`config.mk`:
```
export PLATFORM = ihp-sg13g2
export DESIGN_NAME = quiz_round_ctrl
export DESIGN_NICKNAME = d
export VERILOG_FILES = /design/src/rtl/quiz_pkg.sv /design/src/rtl/lfsr16.sv /design/src/rtl/quiz_round_ctrl.sv
export SDC_FILE = /design/constraint.sdc
export NUM_CORES = 1
export LEC_CHECK = 0
export CAP_MARGIN = 10
export CORE_ASPECT_RATIO = 0.7
export CORE_UTILIZATION = 30
export CTS_CLUSTER_DIAMETER = 30
export DETAILED_ROUTE_END_ITERATION = 12
export DONT_BUFFER_PORTS = 1
export GPL_TIMING_DRIVEN = 0
export SLEW_MARGIN = 20
export SYNTH_ARGS = -nofsm -noshare
export SYNTH_HDL_FRONTEND = slang
export SYNTH_SLANG_ARGS = --single-unit
```
`constraint.sdc`:
```
create_clock -name clk -period 5 [get_ports clk]
set_input_delay 0.25 -clock clk [delete_from_list [all_inputs] [get_ports clk]]
set_output_delay 0.25 -clock clk [all_outputs]
set_load 0.01 [all_outputs]
```
`src/rtl/quiz_pkg.sv`:
```
// quiz_pkg: shared types and constants for the quiz round controller.
//   state_t   - controller FSM states
//   OP_*      - operator codes shown on the display
//   LFSR_TAPS - feedback mask for the 16-bit Fibonacci LFSR (taps 16,14,13,11)
//   eval_draw - decodes one LFSR sample into a candidate equation
package quiz_pkg;

    typedef enum logic [2:0] {
        S_IDLE,
        S_GEN,
        S_SHOW,
        S_CHECK,
        S_FEEDBACK,
        S_DONE
    } state_t;

    localparam logic [2:0]  OP_ADD = 3'd0;
    localparam logic [2:0]  OP_SUB = 3'd1;
    localparam logic [2:0]  OP_MUL = 3'd2;
    localparam logic [2:0]  OP_DIV = 3'd3;
    localparam logic [2:0]  OP_EQ  = 3'd5;

    // Bits 15,13,12,10 of the shift register are XORed into bit 0.
    localparam logic [15:0] LFSR_TAPS = 16'hB400;

    typedef struct packed {
        logic       ok;
        logic [2:0] op;
        logic [9:0] n1;
        logic [9:0] n2;
        logic [6:0] ans;
    } draw_t;

    // One draw per LFSR sample; ok=0 means the sample is rejected and GEN
    // simply tries again on the next cycle.
    function automatic draw_t eval_draw(input logic [15:0] q);
        draw_t      d;
        logic [7:0] sum;
        logic [6:0] a7;
        logic [6:0] b7;
        logic [3:0] a4;
        logic [3:0] b4;
        a7  = q[8:2];
        b7  = q[15:9];
        a4  = q[5:2];
        b4  = q[9:6];
        sum = {1'b0, a7} + {1'b0, b7};
        d   = '0;
        case (q[1:0])
            2'd0: begin
                d.ok  = (sum <= 8'd99);
                d.op  = OP_ADD;
                d.n1  = {3'b0, a7};
                d.n2  = {3'b0, b7};
                d.ans = sum[6:0];
            end
            2'd1: begin
                d.ok  = (a7 <= 7'd99) && (b7 <= a7);
                d.op  = OP_SUB;
                d.n1  = {3'b0, a7};
                d.n2  = {3'b0, b7};
                d.ans = a7 - b7;
            end
            2'd2: begin
                d.ok  = (a4 <= 4'd9) && (b4 <= 4'd9);
                d.op  = OP_MUL;
                d.n1  = {6'b0, a4};
                d.n2  = {6'b0, b4};
                d.ans = {3'b0, a4} * {3'b0, b4};
            end
            default: begin
                // Divide is built backwards from divisor and quotient so it
                // never leaves a remainder.
                d.ok  = (a4 != 4'd0) && (a4 <= 4'd9) && (b4 <= 4'd9);
                d.op  = OP_DIV;
                d.n1  = {6'b0, a4} * {6'b0, b4};
                d.n2  = {6'b0, a4};
                d.ans = {3'b0, b4};
            end
        endcase
        return d;
    endfunction

endpackage

```
`src/rtl/lfsr16.sv`:
```
// lfsr16: free-running 16-bit Fibonacci LFSR, advances every clock.
//   clk   - clock
//   reset - async active-high, loads SEED
//   q     - current register value
module lfsr16
    import quiz_pkg::*;
#(
    parameter logic [15:0] SEED = 16'hACE1
) (
    input  logic        clk,
    input  logic        reset,
    output logic [15:0] q
);

    logic [15:0] r_q;
    logic        w_fb;

    assign w_fb = ^(r_q & LFSR_TAPS);
    assign q    = r_q;

    always_ff @(posedge clk or posedge reset) begin
        if (reset) r_q <= SEED;
        else       r_q <= {r_q[14:0], w_fb};
    end

endmodule

```
`src/rtl/quiz_round_ctrl.sv`:
```
// quiz_round_ctrl: arithmetic quiz game controller.
//   start/frame_tick/digit_valid/digit/enter - game and keypad inputs
//   num1/num2/operator  - equation on display
//   entry/entry_cnt     - typed answer and digit count
//   time_left/score/round_idx - game status
//   correct_pulse/wrong_pulse - one-cycle verdicts; busy/game_over - status
module quiz_round_ctrl
    import quiz_pkg::*;
#(
    parameter int          NUM_ROUNDS = 10,
    parameter int          TIME_LIMIT = 600,
    parameter int          FB_FRAMES  = 60,
    parameter logic [15:0] SEED       = 16'hACE1
) (
    input  logic       clk,
    input  logic       reset,
    input  logic       start,
    input  logic       frame_tick,
    input  logic       digit_valid,
    input  logic [3:0] digit,
    input  logic       enter,
    output logic [9:0] num1,
    output logic [9:0] num2,
    output logic [2:0] operator,
    output logic [9:0] entry,
    output logic [1:0] entry_cnt,
    output logic [9:0] time_left,
    output logic [3:0] score,
    output logic [3:0] round_idx,
    output logic       correct_pulse,
    output logic       wrong_pulse,
    output logic       busy,
    output logic       game_over
);

    localparam logic [3:0] LAST_ROUND = 4'(NUM_ROUNDS);
    localparam logic [9:0] TL_LOAD    = 10'(TIME_LIMIT);
    localparam logic [9:0] FB_LAST    = 10'(FB_FRAMES - 1);

    state_t      r_state, w_next;
    logic [9:0]  r_num1, r_num2, r_entry, r_tl, r_fb;
    logic [2:0]  r_op;
    logic [6:0]  r_ans;
    logic [1:0]  r_cnt;
    logic [3:0]  r_score, r_round;
    logic        r_to;
    logic [15:0] w_lfsr;
    draw_t       w_draw;
    logic        w_enter_ok, w_digit_ok, w_timeout, w_match, w_fb_done;

    lfsr16 #(.SEED(SEED)) u_lfsr (.clk(clk), .reset(reset), .q(w_lfsr));

    assign w_draw     = eval_draw(w_lfsr);
    assign w_enter_ok = (r_state == S_SHOW) && enter && (r_cnt != 2'd0);
    // Any enter drops a same-cycle digit, even one that is itself ignored.
    assign w_digit_ok = (r_state == S_SHOW) && digit_valid && !enter &&
                        (r_cnt < 2'd2) && (digit <= 4'd9);
    // An accepted enter wins over the tick that would expire the timer.
    assign w_timeout  = (r_state == S_SHOW) && frame_tick && !w_enter_ok &&
                        (r_tl == 10'd1);
    assign w_match    = (r_entry == {3'b0, r_ans});
    assign w_fb_done  = (r_state == S_FEEDBACK) && frame_tick && (r_fb == FB_LAST);

    always_ff @(posedge clk or posedge reset) begin
        if (reset) r_state <= S_IDLE;
        else       r_state <= w_next;
    end

    always_comb begin
        w_next = r_state;
        case (r_state)
            S_IDLE:     if (start) w_next = S_GEN;
            S_GEN:      if (w_draw.ok) w_next = S_SHOW;
            S_SHOW:     if (w_enter_ok) w_next = S_CHECK;
                        else if (w_timeout) w_next = S_FEEDBACK;
            S_CHECK:    w_next = S_FEEDBACK;
            S_FEEDBACK: if (w_fb_done) w_next = (r_round == LAST_ROUND) ? S_DONE : S_GEN;
            S_DONE:     if (start) w_next = S_GEN;
            default:    w_next = S_IDLE;
        endcase
    end

    always_comb begin
        busy          = (r_state != S_IDLE) && (r_state != S_DONE);
        game_over     = (r_state == S_DONE);
        correct_pulse = (r_state == S_CHECK) && w_match;
        // Timeout verdict is registered so it lines up with FEEDBACK entry.
        wrong_pulse   = ((r_state == S_CHECK) && !w_match) || r_to;
    end

    always_ff @(posedge clk or posedge reset) begin
        if (reset) begin
            r_num1  <= '0;
            r_num2  <= '0;
            r_op    <= '0;
            r_ans   <= '0;
            r_entry <= '0;
            r_cnt   <= '0;
            r_tl    <= '0;
            r_score <= '0;
            r_round <= '0;
            r_fb    <= '0;
            r_to    <= 1'b0;
        end else begin
            r_to <= w_timeout;
            if (((r_state == S_IDLE) || (r_state == S_DONE)) && start) begin
                r_score <= '0;
                r_round <= '0;
            end
            if ((r_state == S_GEN) && w_draw.ok) begin
                r_num1  <= w_draw.n1;
                r_num2  <= w_draw.n2;
                r_op    <= w_draw.op;
                r_ans   <= w_draw.ans;
                r_entry <= '0;
                r_cnt   <= '0;
                r_tl    <= TL_LOAD;
            end
            if (w_digit_ok) begin
                r_entry <= r_entry * 10'd10 + {6'b0, digit};
                r_cnt   <= r_cnt + 2'd1;
            end
            if ((r_state == S_SHOW) && frame_tick && !w_enter_ok)
                r_tl <= r_tl - 10'd1;
            // A timed-out question still uses up its round.
            if (w_timeout)
                r_round <= r_round + 4'd1;
            if (r_state == S_CHECK) begin
                if (w_match) r_score <= r_score + 4'd1;
                r_round <= r_round + 4'd1;
            end
            if (r_state != S_FEEDBACK) r_fb <= '0;
            else if (frame_tick)       r_fb <= r_fb + 10'd1;
        end
    end

    assign num1      = r_num1;
    assign num2      = r_num2;
    assign operator  = r_op;
    assign entry     = r_entry;
    assign entry_cnt = r_cnt;
    assign time_left = r_tl;
    assign score     = r_score;
    assign round_idx = r_round;

endmodule

```
==> key figures, run 1 <==
Outcome
  – Status: finished, violations left
  – Failing checks: max-fanout violations

Yosys
  – Top post-synthesis cells by count: 84 x dfrbpq_1, 81 x nand2_1, 70 x nor2_1
  – FF+latch count, synth: 84
  – Synth top area share: a little under two fifths
  – Yosys warning count: 1
  – Post-synthesis sequential area ratio: 37.8%
  – Synth area leader: dfrbpq_1
  – Post-Synthesis Cell Area: 10900 µm²
  – Post-synth top flop: dfrbpq_1
  – Count leader, synth: dfrbpq_1
  – Synth area leaders: dfrbpq_1 38%, mux2_1 5.7%, nand2_1 5.4%
  – Synth cell types: 35
  – Avg Inst Size Synth: 14.5 µm²
  – Mapped Cells: 751

Timing
  – Final setup violating endpoints: 0
  – Max-fanout violation count: 1
  – Hold_ws: 0.0540 ns
  – Fmax: about 340 MHz
  – Max Slew Vio Count: 0
  – Slew @ Worst Pin: 0.385 ns
  – Clock Skew: 0.00458 ns
  – Sum Neg Setup Slack: 0 ns
  – Endpoints failing hold: 0
  – RSZ-0062 raised after global routing: no
  – Post-layout minimum cycle time: around 2.9 ns
  – Tcrit/Tclk final: 58.8%
  – Relative slew slack: 84.6%

Global routing
  – Initial antenna violation count: 0
  – Total GRT Usage: between 6 and 7%
  – Gr ovfl total: 0
  – Largest net degree at the start of global routing: 17
  – First-pass GRT wire length: 37700 µm
  – Number of global-route vias before repair: 5526

Worst setup path
  – Crit. End Element: flip-flop
  – Worst EP arrival: 3.11 ns
  – Crit path required time: between 5 and 6 ns
  – CP max FO: 8
  – Setup CP Type: reg -> reg
  – Worst Setup Start Kind: flip-flop

Die
  – N_taps: 0
  – Chip height: 194 µm
  – Core footprint: between 30000 and 40000 µm²
  – Ports: 67
  – Effective utilization at floorplan: 30.9%
  – Die ar.: 51100 µm²
  – Die Wd: 263 µm
  – Cell Rows: 41

Run
  – Max Cap Viol: 0

Clock tree
  – Worst skew pair latency: 0.29 ns
  – Clock slew at reported path FFs: 0.03 ns
  – Setup bufs post-CTS: 0
  – CTS tree: built
  – H-tree Lvls: 4
  – Clk root buf: buf_8
  – Clock Sinks: 84
  – CTS resizes: 0
  – Number of CTS-inserted buffers: 17
  – CTS Hold Bufs: 0
  – CTS max path bufs: 2

Routing
  – Routed length per placed instance: 29.2 µm
  – DR pass1 iterations: 5
  – Post-route DRC: 0
  – DRT Wirelength: between 20000 and 25000 µm
  – Routed Antenna Nets: 0
  – Initial DRC count: 266
  – Vias per cell: 6.46
  – Vias: 5410

Finish
  – Share of layout cells above drive strength 1: between 5 and 6%
  – ANT cells: 0
  – Final instance area: 12100 µm²
  – Final nets: 838
  – Area growth, synth to finish: 11.3%

Power and ir drop
  – Static Leakage: between 1500 and 2000 nW
  – Pwr dens: around 160 nW/µm²
  – Worst vdd ir: 2.99 mV

Placement
  – Post-DP HPWL: 19600 µm
  – Cell Area, Placed: 11300 µm²
  – Port bufs: 0
  – Gpl congestion: 0.510

Hold path
  – Worst Hold Class: in -> reg
## layout make-up
| cell class | instances | area (µm²) |
|---|---|---|
| sequential | 84 | 4120 |
| fill | 2319 | 23100 |
| timing repair buffer | 53 | 385 |
| multi-input combinational | 565 | 5850 |
| tie | 6 | 43.5 |
| inverter | 36 | 198 |
| buffer | 65 | 728 |
| clock buffer | 17 | 749 |
| clock inverter | 12 | 65.3 |
## logic make-up after synthesis
family,after synthesis,synth area share (%)
buf+inv,101,8.49
mux,34,5.66
xor+xnor,67,8.93
other cells,1,0.0666
simple gates,315,25.2
flops,84,37.8
compound gates,149,13.9
## worst paths after layout
path	startpoint	end	slack, ns	cells after the start
worst max-delay path	u_lfsr.q[8]	operator[0]	2.06	14
worst min-delay path	digit[0]	entry[0]	0.05	2
worst max register to register	u_lfsr.q[8]	operator[0]	2.06	14
worst min register to register	u_lfsr.q[1]	u_lfsr.q[2]	0.21	0
max in group asynchronous	reset	operator[1]	3.94	5
min in group asynchronous	reset	time_left[6]	0.43	3
## where the power goes
| group | total, mW | switching [mW] | internal [mW] |
|---|---|---|---|
| registers | 0.972 | 0.0339 | 0.938 |
| clock network | 0.714 | 0.227 | 0.486 |
| logic | 0.254 | 0.138 | 0.116 |
## per-layer routing
metal | GRT usage [%] | vias up | wire length, µm
Metal3 | 12.3 | 144 | 13000
Metal2 | 12.6 | 2485 | 10600
Metal1 | - | 2777 | -
Metal5 | 0 | - | 27
Metal4 | 0 | 4 | 827
## placed cells by master (no fill, tap or decap), types with 9 or more instances in the layout
master / count
buf_16: 19
nand2_1: 81
nand2b_1: 20
mux2_1: 34
nand3_1: 24
buf_1: 97
and2_1: 21
inv_1: 47
nor2b_1: 12
or2_1: 13
nor2_1: 70
xor2_1: 29
a22oi_1: 13
dfrbpq_1: 84
xnor2_1: 38
and3_1: 9
o21ai_1: 64
a221oi_1: 16
nand4_1: 13
nor3_1: 21
a21o_1: 14
a21oi_1: 42
## registers in the layout (all words and copies together), names as in the netlist
register,cells
num2,7
r_to,1
r_fb,10
score,4
round_idx,4
r_state,3
time_left,10
u_lfsr.q,16
entry,10
num1,8
r_ans,7
operator,2
entry_cnt,2
## through the flow
stage	std cells	setup slack (ns)	total power [mW]	utilization, %
after global placement	756	2.43	1.22	31.0
after detailed placement	809	2.12	1.23	32.1
after CTS	838	2.09	1.95	34.4
after global routing	838	1.89	2.01	34.4
after floorplan	756	3.09	1.17	-
final	838	2.06	1.94	34.4
## worst max-delay path, stage by stage, from the launching register on
cell      delay [ns]
dfrbpq_1        0.22
buf_2           0.11
buf_1           0.19
buf_4           0.16
buf_1           0.19
inv_1           0.18
a22oi_1         0.11
nand3_1         0.16
a21oi_1         0.24
or2_2           0.18
buf_16          0.08
buf_1           0.31
buf_16          0.17
buf_1           0.27
mux2_1          0.23
Power figures use the tool's default switching activity.
==> inputs of run 2 (changes only) <==
Clock period 5 ns to 3 ns, I/O delays scaled along.
==> run 2 against run 1 <==
Effect of this change:
- the flow still finishes with violations (max-fanout violations)
- setup slack lost 1.8 ns
- hold slack lost 0.017 ns
- wire length hardly changed
- sequential power grew 67%
- maximum frequency rose by 6.2%
- power up 67%
- global-route usage barely moved
- via count increased by 0.67%
- sequential cell count stayed put
- sequential share of layout area down 0.096 points
- critical path type unchanged
==> key figures, run 2 (same netlist as run 1, synthesis figures left out) <==
Outcome
  – Status: finished, violations left
  – Failing checks: max-fanout violations

Hold path
  – Worst Hold Class: in -> reg
  – Hold Path Depth: 3

Global routing
  – Initial antenna violation count: 0
  – Metal2 Track Usage GR: between 10% and 20%
  – Gr busiest metal: Metal2
  – Number of global-route vias before repair: 5542
  – Gr ovfl total: 0
  – Total GRT Usage: 6.24%
  – First-pass GRT wire length: 37700 µm
  – Largest net degree at the start of global routing: 17
  – Grt Metal3 use: 12.3%
  – Metal4 usage: 0%

Timing
  – Endpoints failing hold: 0
  – Relative slew slack: 85.5%
  – Hold_ws: approximately 0.037 ns
  – Clock Skew: 0.00479 ns
  – Tcrit/Tclk final: 92.3%
  – RSZ-0062 raised after global routing: no
  – Slew @ Worst Pin: around 0.36 ns
  – Max-fanout violation count: 1
  – Sum Neg Setup Slack: 0 ns
  – Max Slew Vio Count: 0
  – Fmax: around 360 MHz
  – Post-layout minimum cycle time: 2.77 ns
  – Final setup violating endpoints: 0

Clock tree
  – Setup bufs post-CTS: 0
  – CTS tree: built
  – Clock slew at reported path FFs: 0.03 ns
  – Clock Sinks: 84
  – H-tree Lvls: 4
  – Number of CTS-inserted buffers: 17
  – CTS max path bufs: 2
  – Worst skew pair latency: 0.29 ns
  – Clk root buf: buf_8

Worst setup path
  – Crit. End Element: flip-flop
  – CP dominant cell by count: buf_1
  – Worst EP arrival: 2.94 ns
  – Worst path max stage delay: 0.26 ns
  – Crit path required time: 3.17 ns
  – Critical-path cell list: buf_2 -> buf_1 -> buf_4 -> buf_1 -> inv_1 -> a22oi_1 -> nand3_1 -> a21oi_1 -> or2_2 -> buf_16 -> buf_2 -> buf_16 -> buf_1 -> mux2_1
  – Slowest-stage cell, CP: buf_1
  – Worst Setup Start Kind: flip-flop
  – Setup CP Type: reg -> reg
  – CP max FO: 8
  – R2R cell count: 14

Routing
  – Initial DRC count: ~250
  – Vias: approximately 5400
  – DRT Wirelength: approximately 24000 µm
  – DR pass1 iterations: 5
  – Routed length per placed instance: slightly below 30 µm
  – Post-route DRC: 0
  – Routed Antenna Nets: 0
  – Vias per cell: 6.48

Run
  – Max Cap Viol: 0

Power and ir drop
  – Share of power burned in registers: about half
  – Static Leakage: ~1500 nW
  – Int Power: 2.56 mW
  – Total power: approximately 3.2 mW
  – Combinational power share: about an eighth
  – Clock share of power: about 37%
  – P_sw: about 0.67 mW
  – Net Sw Frac: 20.6%
  – Worst vdd ir: between 4 and 5 mV
  – Pwr dens: 266 nW/µm²

Die
  – Effective utilization at floorplan: 30.9%
  – Die Wd: approximately 260 µm
  – Chip height: 194 µm
  – Core footprint: 35300 µm²
  – N_taps: 0
  – Cell Rows: 41
  – Die ar.: slightly above 50000 µm²
  – Ports: 67

Finish
  – Max FFs per register: 16
  – Final nets: 840
  – Most frequent cells in the layout: 96 x buf_1, 84 x dfrbpq_1, 81 x nand2_1
  – Area growth, synth to finish: 11.7%
  – Share of layout cells above drive strength 1: 5.12%
  – Commonest non-fill, non-tap cell in the layout: buf_1
  – ANT cells: 0
  – Final instance area: 12200 µm²

Placement
  – Post-DP HPWL: 19600 µm
  – Port bufs: 0
  – Gpl congestion: slightly above 0.5
  – Cell Area, Placed: 11300 µm²
[run 2: critical path: cells and delay by family (launching register included)]
family                 cells  cell delay, ns
buffers and inverters      9            1.48
AO/OA/AOI/OAI              2            0.36
AND/OR/NAND/NOR            2            0.34
multiplexers               1            0.23
flip-flops                 1            0.22
[run 2: metrics by stage]
stage	setup slack, ns	util [%]	std cells
2_1_floorplan	1.19	-	756
3_3_place_gp	0.529	31.0	756
3_5_place_dp	0.116	32.1	809
4_1_cts	0.0938	34.5	840
5_1_grt	0.0601	34.5	840
6_report	0.230	34.5	840
[run 2: per-layer routing]
| layer | part of all wire, % | wire, µm |
|---|---|---|
| Metal2 | 44 | 10600 |
| Metal3 | 53 | 13000 |
| Metal4 | 3.4 | 838 |
| Metal5 | 0.082 | 20 |
[run 2: worst paths after layout]
check                                  from            to  slack, ns
max in group asynchronous             reset   operator[1]       2.05
worst min-delay path             frame_tick       r_fb[1]       0.04
worst min register to register  u_lfsr.q[1]   u_lfsr.q[2]       0.21
worst max register to register  u_lfsr.q[8]   operator[0]       0.23
worst max-delay path            u_lfsr.q[8]   operator[0]       0.23
min in group asynchronous             reset  time_left[6]       0.32
[run 2: layout make-up]
type | instances | area (µm²)
clock inverter | 12 | 65.3
timing repair buffer | 55 | 419
inverter | 36 | 198
tie | 6 | 43.5
buffer | 65 | 728
sequential | 84 | 4120
clock buffer | 17 | 749
multi-input combinational | 565 | 5850
fill | 2319 | 23100
[run 2: power by group through the flow]
stage / combinational (mW) / sequential (mW) / clock (mW)
2_1_floorplan: 0.326 / 1.62 / 0
6_report: 0.425 / 1.62 / 1.19
3_5_place_dp: 0.422 / 1.64 / 0
3_3_place_gp: 0.390 / 1.64 / 0
4_1_cts: 0.427 / 1.62 / 1.21
5_1_grt: 0.469 / 1.63 / 1.25
[run 2: timing repair]
action / CTS / global route
hold buffers: 2 / 0
endpoints found under the setup margin: 0 / 16
gates resized for setup: 0 / 1
hold endpoints to repair: 2 / 0
==> inputs of run 3 (changes only) <==
Settings changed: ABC_AREA set to 1.
==> run 3 against run 2 <==
Effect of this change:
- sequential power increased by 22%
- wire length decreased by 20%
- power increased by 23%
- first-iteration DRC count shrank 28%
- the run still ends with max-fanout violations unresolved
- critical endpoint is now r_ans[0]
- die area fell by 11%
- highest routed layer unchanged
- critical path type unchanged
- global-route usage is 0.43 points lower
- combinational power up 87%
==> key figures, run 3 <==
Outcome
  – Status: finished, violations left
  – Failing checks: max-fanout violations

Die
  – Die Wd: 248 µm
  – N_taps: 0
  – Effective utilization at floorplan: about 30%
  – Cell Rows: 39
  – Die ar.: approximately 46000 µm²
  – Chip height: 184 µm
  – Ports: 67
  – Core footprint: about 31000 µm²

Power and ir drop
  – Worst vdd ir: 18.9 mV
  – Pwr dens: 374 nW/µm²
  – Total power: just under 4 mW
  – Static Leakage: 1350 nW

Routing
  – Post-route DRC: 0
  – Metal2 wire length: 9050 µm
  – Top layer in use: Metal5
  – DR WL Metal3: 10200 µm
  – Vias: 4357
  – Routed Antenna Nets: 0
  – Vias per cell: 5.94
  – Routed length per placed instance: 26.7 µm
  – Initial DRC count: 182
  – Metal4 routed WL: about 300 µm
  – DR pass1 iterations: 4
  – DRT Wirelength: 19600 µm

Clock tree
  – Number of CTS-inserted buffers: 17
  – CTS resizes: 0
  – Clock Sinks: between 80 and 90
  – Clk root buf: buf_8
  – H-tree Lvls: 4
  – Worst skew pair latency: 0.30 ns
  – CTS max path bufs: 2
  – Clock slew at reported path FFs: around 0.030 ns
  – CTS tree: built

Worst setup path
  – Slowest-stage cell, CP: buf_1
  – R2R cell count: 21
  – WP depth: 21
  – Critical-path cell list: buf_8 -> buf_1 -> nand2_2 -> inv_2 -> a21oi_2 -> a21oi_2 -> nand2_2 -> nand2_2 -> nand2_2 -> nand2_2 -> nand2_1 -> nand2_2 -> xnor2_1 -> nand2_1 -> nand2_1 -> nand2_2 -> nand2_2 -> buf_8 -> buf_16 -> buf_1 -> mux2_1
  – CP max FO: 8
  – Worst path buffer plus inverter count: 6
  – Worst Setup Start Kind: flip-flop
  – CP dominant cell by count: nand2_2
  – Crit. End Element: flip-flop
  – Crit path required time: 3.17 ns
  – Worst path max stage delay: 0.24 ns
  – Cell family with most CP delay: buffers and inverters
  – Worst EP arrival: roughly 2.4 ns
  – Setup CP Type: reg -> reg

Hold path
  – Worst Hold Class: in -> reg
  – Hold Path Depth: 2

Timing
  – Sum Neg Setup Slack: 0 ns
  – RSZ-0062 raised after global routing: no
  – Slew @ Worst Pin: 0.341 ns
  – Max Slew Vio Count: 0
  – Clock Skew: 0.0103 ns
  – Relative slew slack: around 86%
  – Final setup violating endpoints: 0
  – Fmax: 450 MHz
  – Max-fanout violation count: 1
  – Tcrit/Tclk final: 74.0%
  – Endpoints failing hold: 0
  – Post-layout minimum cycle time: 2.22 ns

Global routing
  – Initial antenna violation count: 0
  – Largest net degree at the start of global routing: 17
  – First-pass GRT wire length: approximately 30000 µm
  – Number of global-route vias before repair: 4552
  – Total GRT Usage: 5.82%
  – Gr ovfl total: 0

Finish
  – Final nets: 733
  – ANT cells: 0
  – Fin util: 33.9%
  – Max FFs per register: 16
  – Area growth, synth to finish: 11.3%
  – Share of layout cells above drive strength 1: under 10%
  – Most frequent cells in the layout: 105 x nand2_1, 104 x inv_1, 84 x dfrbpq_1
  – Commonest non-fill, non-tap cell in the layout: nand2_1

Yosys
  – Count leader, synth: nand2_1
  – Top post-synthesis cells by count: 105 x nand2_1, 92 x inv_1, 84 x dfrbpq_1
  – Yosys warning count: 1
  – Post-Synthesis Cell Area: 9520 µm²
  – Post-synth top flop: dfrbpq_1
  – Synth cell types: 32
  – Synth area leaders: dfrbpq_1 43%, nand2_1 8.0%, inv_1 5.3%
  – Mapped Cells: 670
  – Synth top area share: between 40% and 50%
  – FF+latch count, synth: 84
  – Post-synthesis sequential area ratio: 43.2%
  – Avg Inst Size Synth: 14.2 µm²
  – Synth area leader: dfrbpq_1

Placement
  – Post-DP HPWL: 15700 µm
  – Port bufs: 0
  – Gpl congestion: 0.491

Run
  – Max Cap Viol: 0
run 3: routing by layer:
| layer | track usage, % | vias to the layer above |
|---|---|---|
| Metal3 | 11.1 | 69 |
| Metal4 | 0 | 2 |
| Metal1 | - | 2316 |
| Metal5 | 0 | - |
| Metal2 | 12.2 | 1970 |
run 3: timing repair:
item | 4_1_cts | 5_1_grt
hold buffers | 2 | 0
setup buffers | 0 | 0
hold endpoints to repair | 2 | 0
endpoints found under the setup margin | 0 | 0
run 3: area by class of cell:
class / instances / area (µm²)
fillers: 2039 / 20700
multi-input cells: 456 / 4330
flip-flops and latches: 84 / 4120
clock buffers: 17 / 749
inverters: 98 / 552
plain buffers: 31 / 515
repair buffers: 29 / 229
clock inverters: 12 / 65.3
tie cells: 6 / 43.5
run 3: final timing paths:
kind | slack, ns | startpoint | to
worst min register to register | 0.20 | u_lfsr.q[6] | u_lfsr.q[7]
min in group asynchronous | 0.14 | reset | time_left[3]
worst max register to register | 0.78 | u_lfsr.q[9] | r_ans[0]
worst max-delay path | 0.78 | u_lfsr.q[9] | r_ans[0]
max in group asynchronous | 2.03 | reset | u_lfsr.q[3]
worst min-delay path | 0.04 | frame_tick | r_fb[0]
run 3: worst reg2reg max path: stages, from the launching register on:
cell and delay [ns]:
dfrbpq_1 0.19, buf_8 0.08, buf_1 0.19, nand2_2 0.09, inv_2 0.08, a21oi_2 0.09
a21oi_2 0.12, nand2_2 0.07, nand2_2 0.05, nand2_2 0.05, nand2_2 0.04, nand2_1 0.06
nand2_2 0.05, xnor2_1 0.10, nand2_1 0.07, nand2_1 0.06, nand2_2 0.06, nand2_2 0.04
buf_8 0.10, buf_16 0.07, buf_1 0.24, mux2_1 0.22
run 3: power breakdown:
part,switching (mW),internal [mW]
Combinational,0.460,0.333
Clock,0.380,0.809
Sequential,0.168,1.82
run 3: stage by stage:
stage	cells	area (µm²)	hold WS (ns)	setup slack (ns)
after global placement	675	9550	0.193	0.597
after floorplan	675	9550	0.191	1.19
after CTS	733	10600	0.0165	0.781
after detailed placement	702	9750	0.195	0.778
final	733	10600	0.0375	0.779
after global routing	733	10600	0.0254	0.605
run 3: cell families after synthesis:
kind of cell / count (synthesis) / synth area share, %
flip-flops: 84 / 43.2
buffers and inverters: 129 / 11.2
XOR/XNOR: 58 / 8.85
AND/OR/NAND/NOR: 278 / 24.2
multiplexers: 1 / 0.191
AO/OA/AOI/OAI: 119 / 12.3
other: 1 / 0.0763
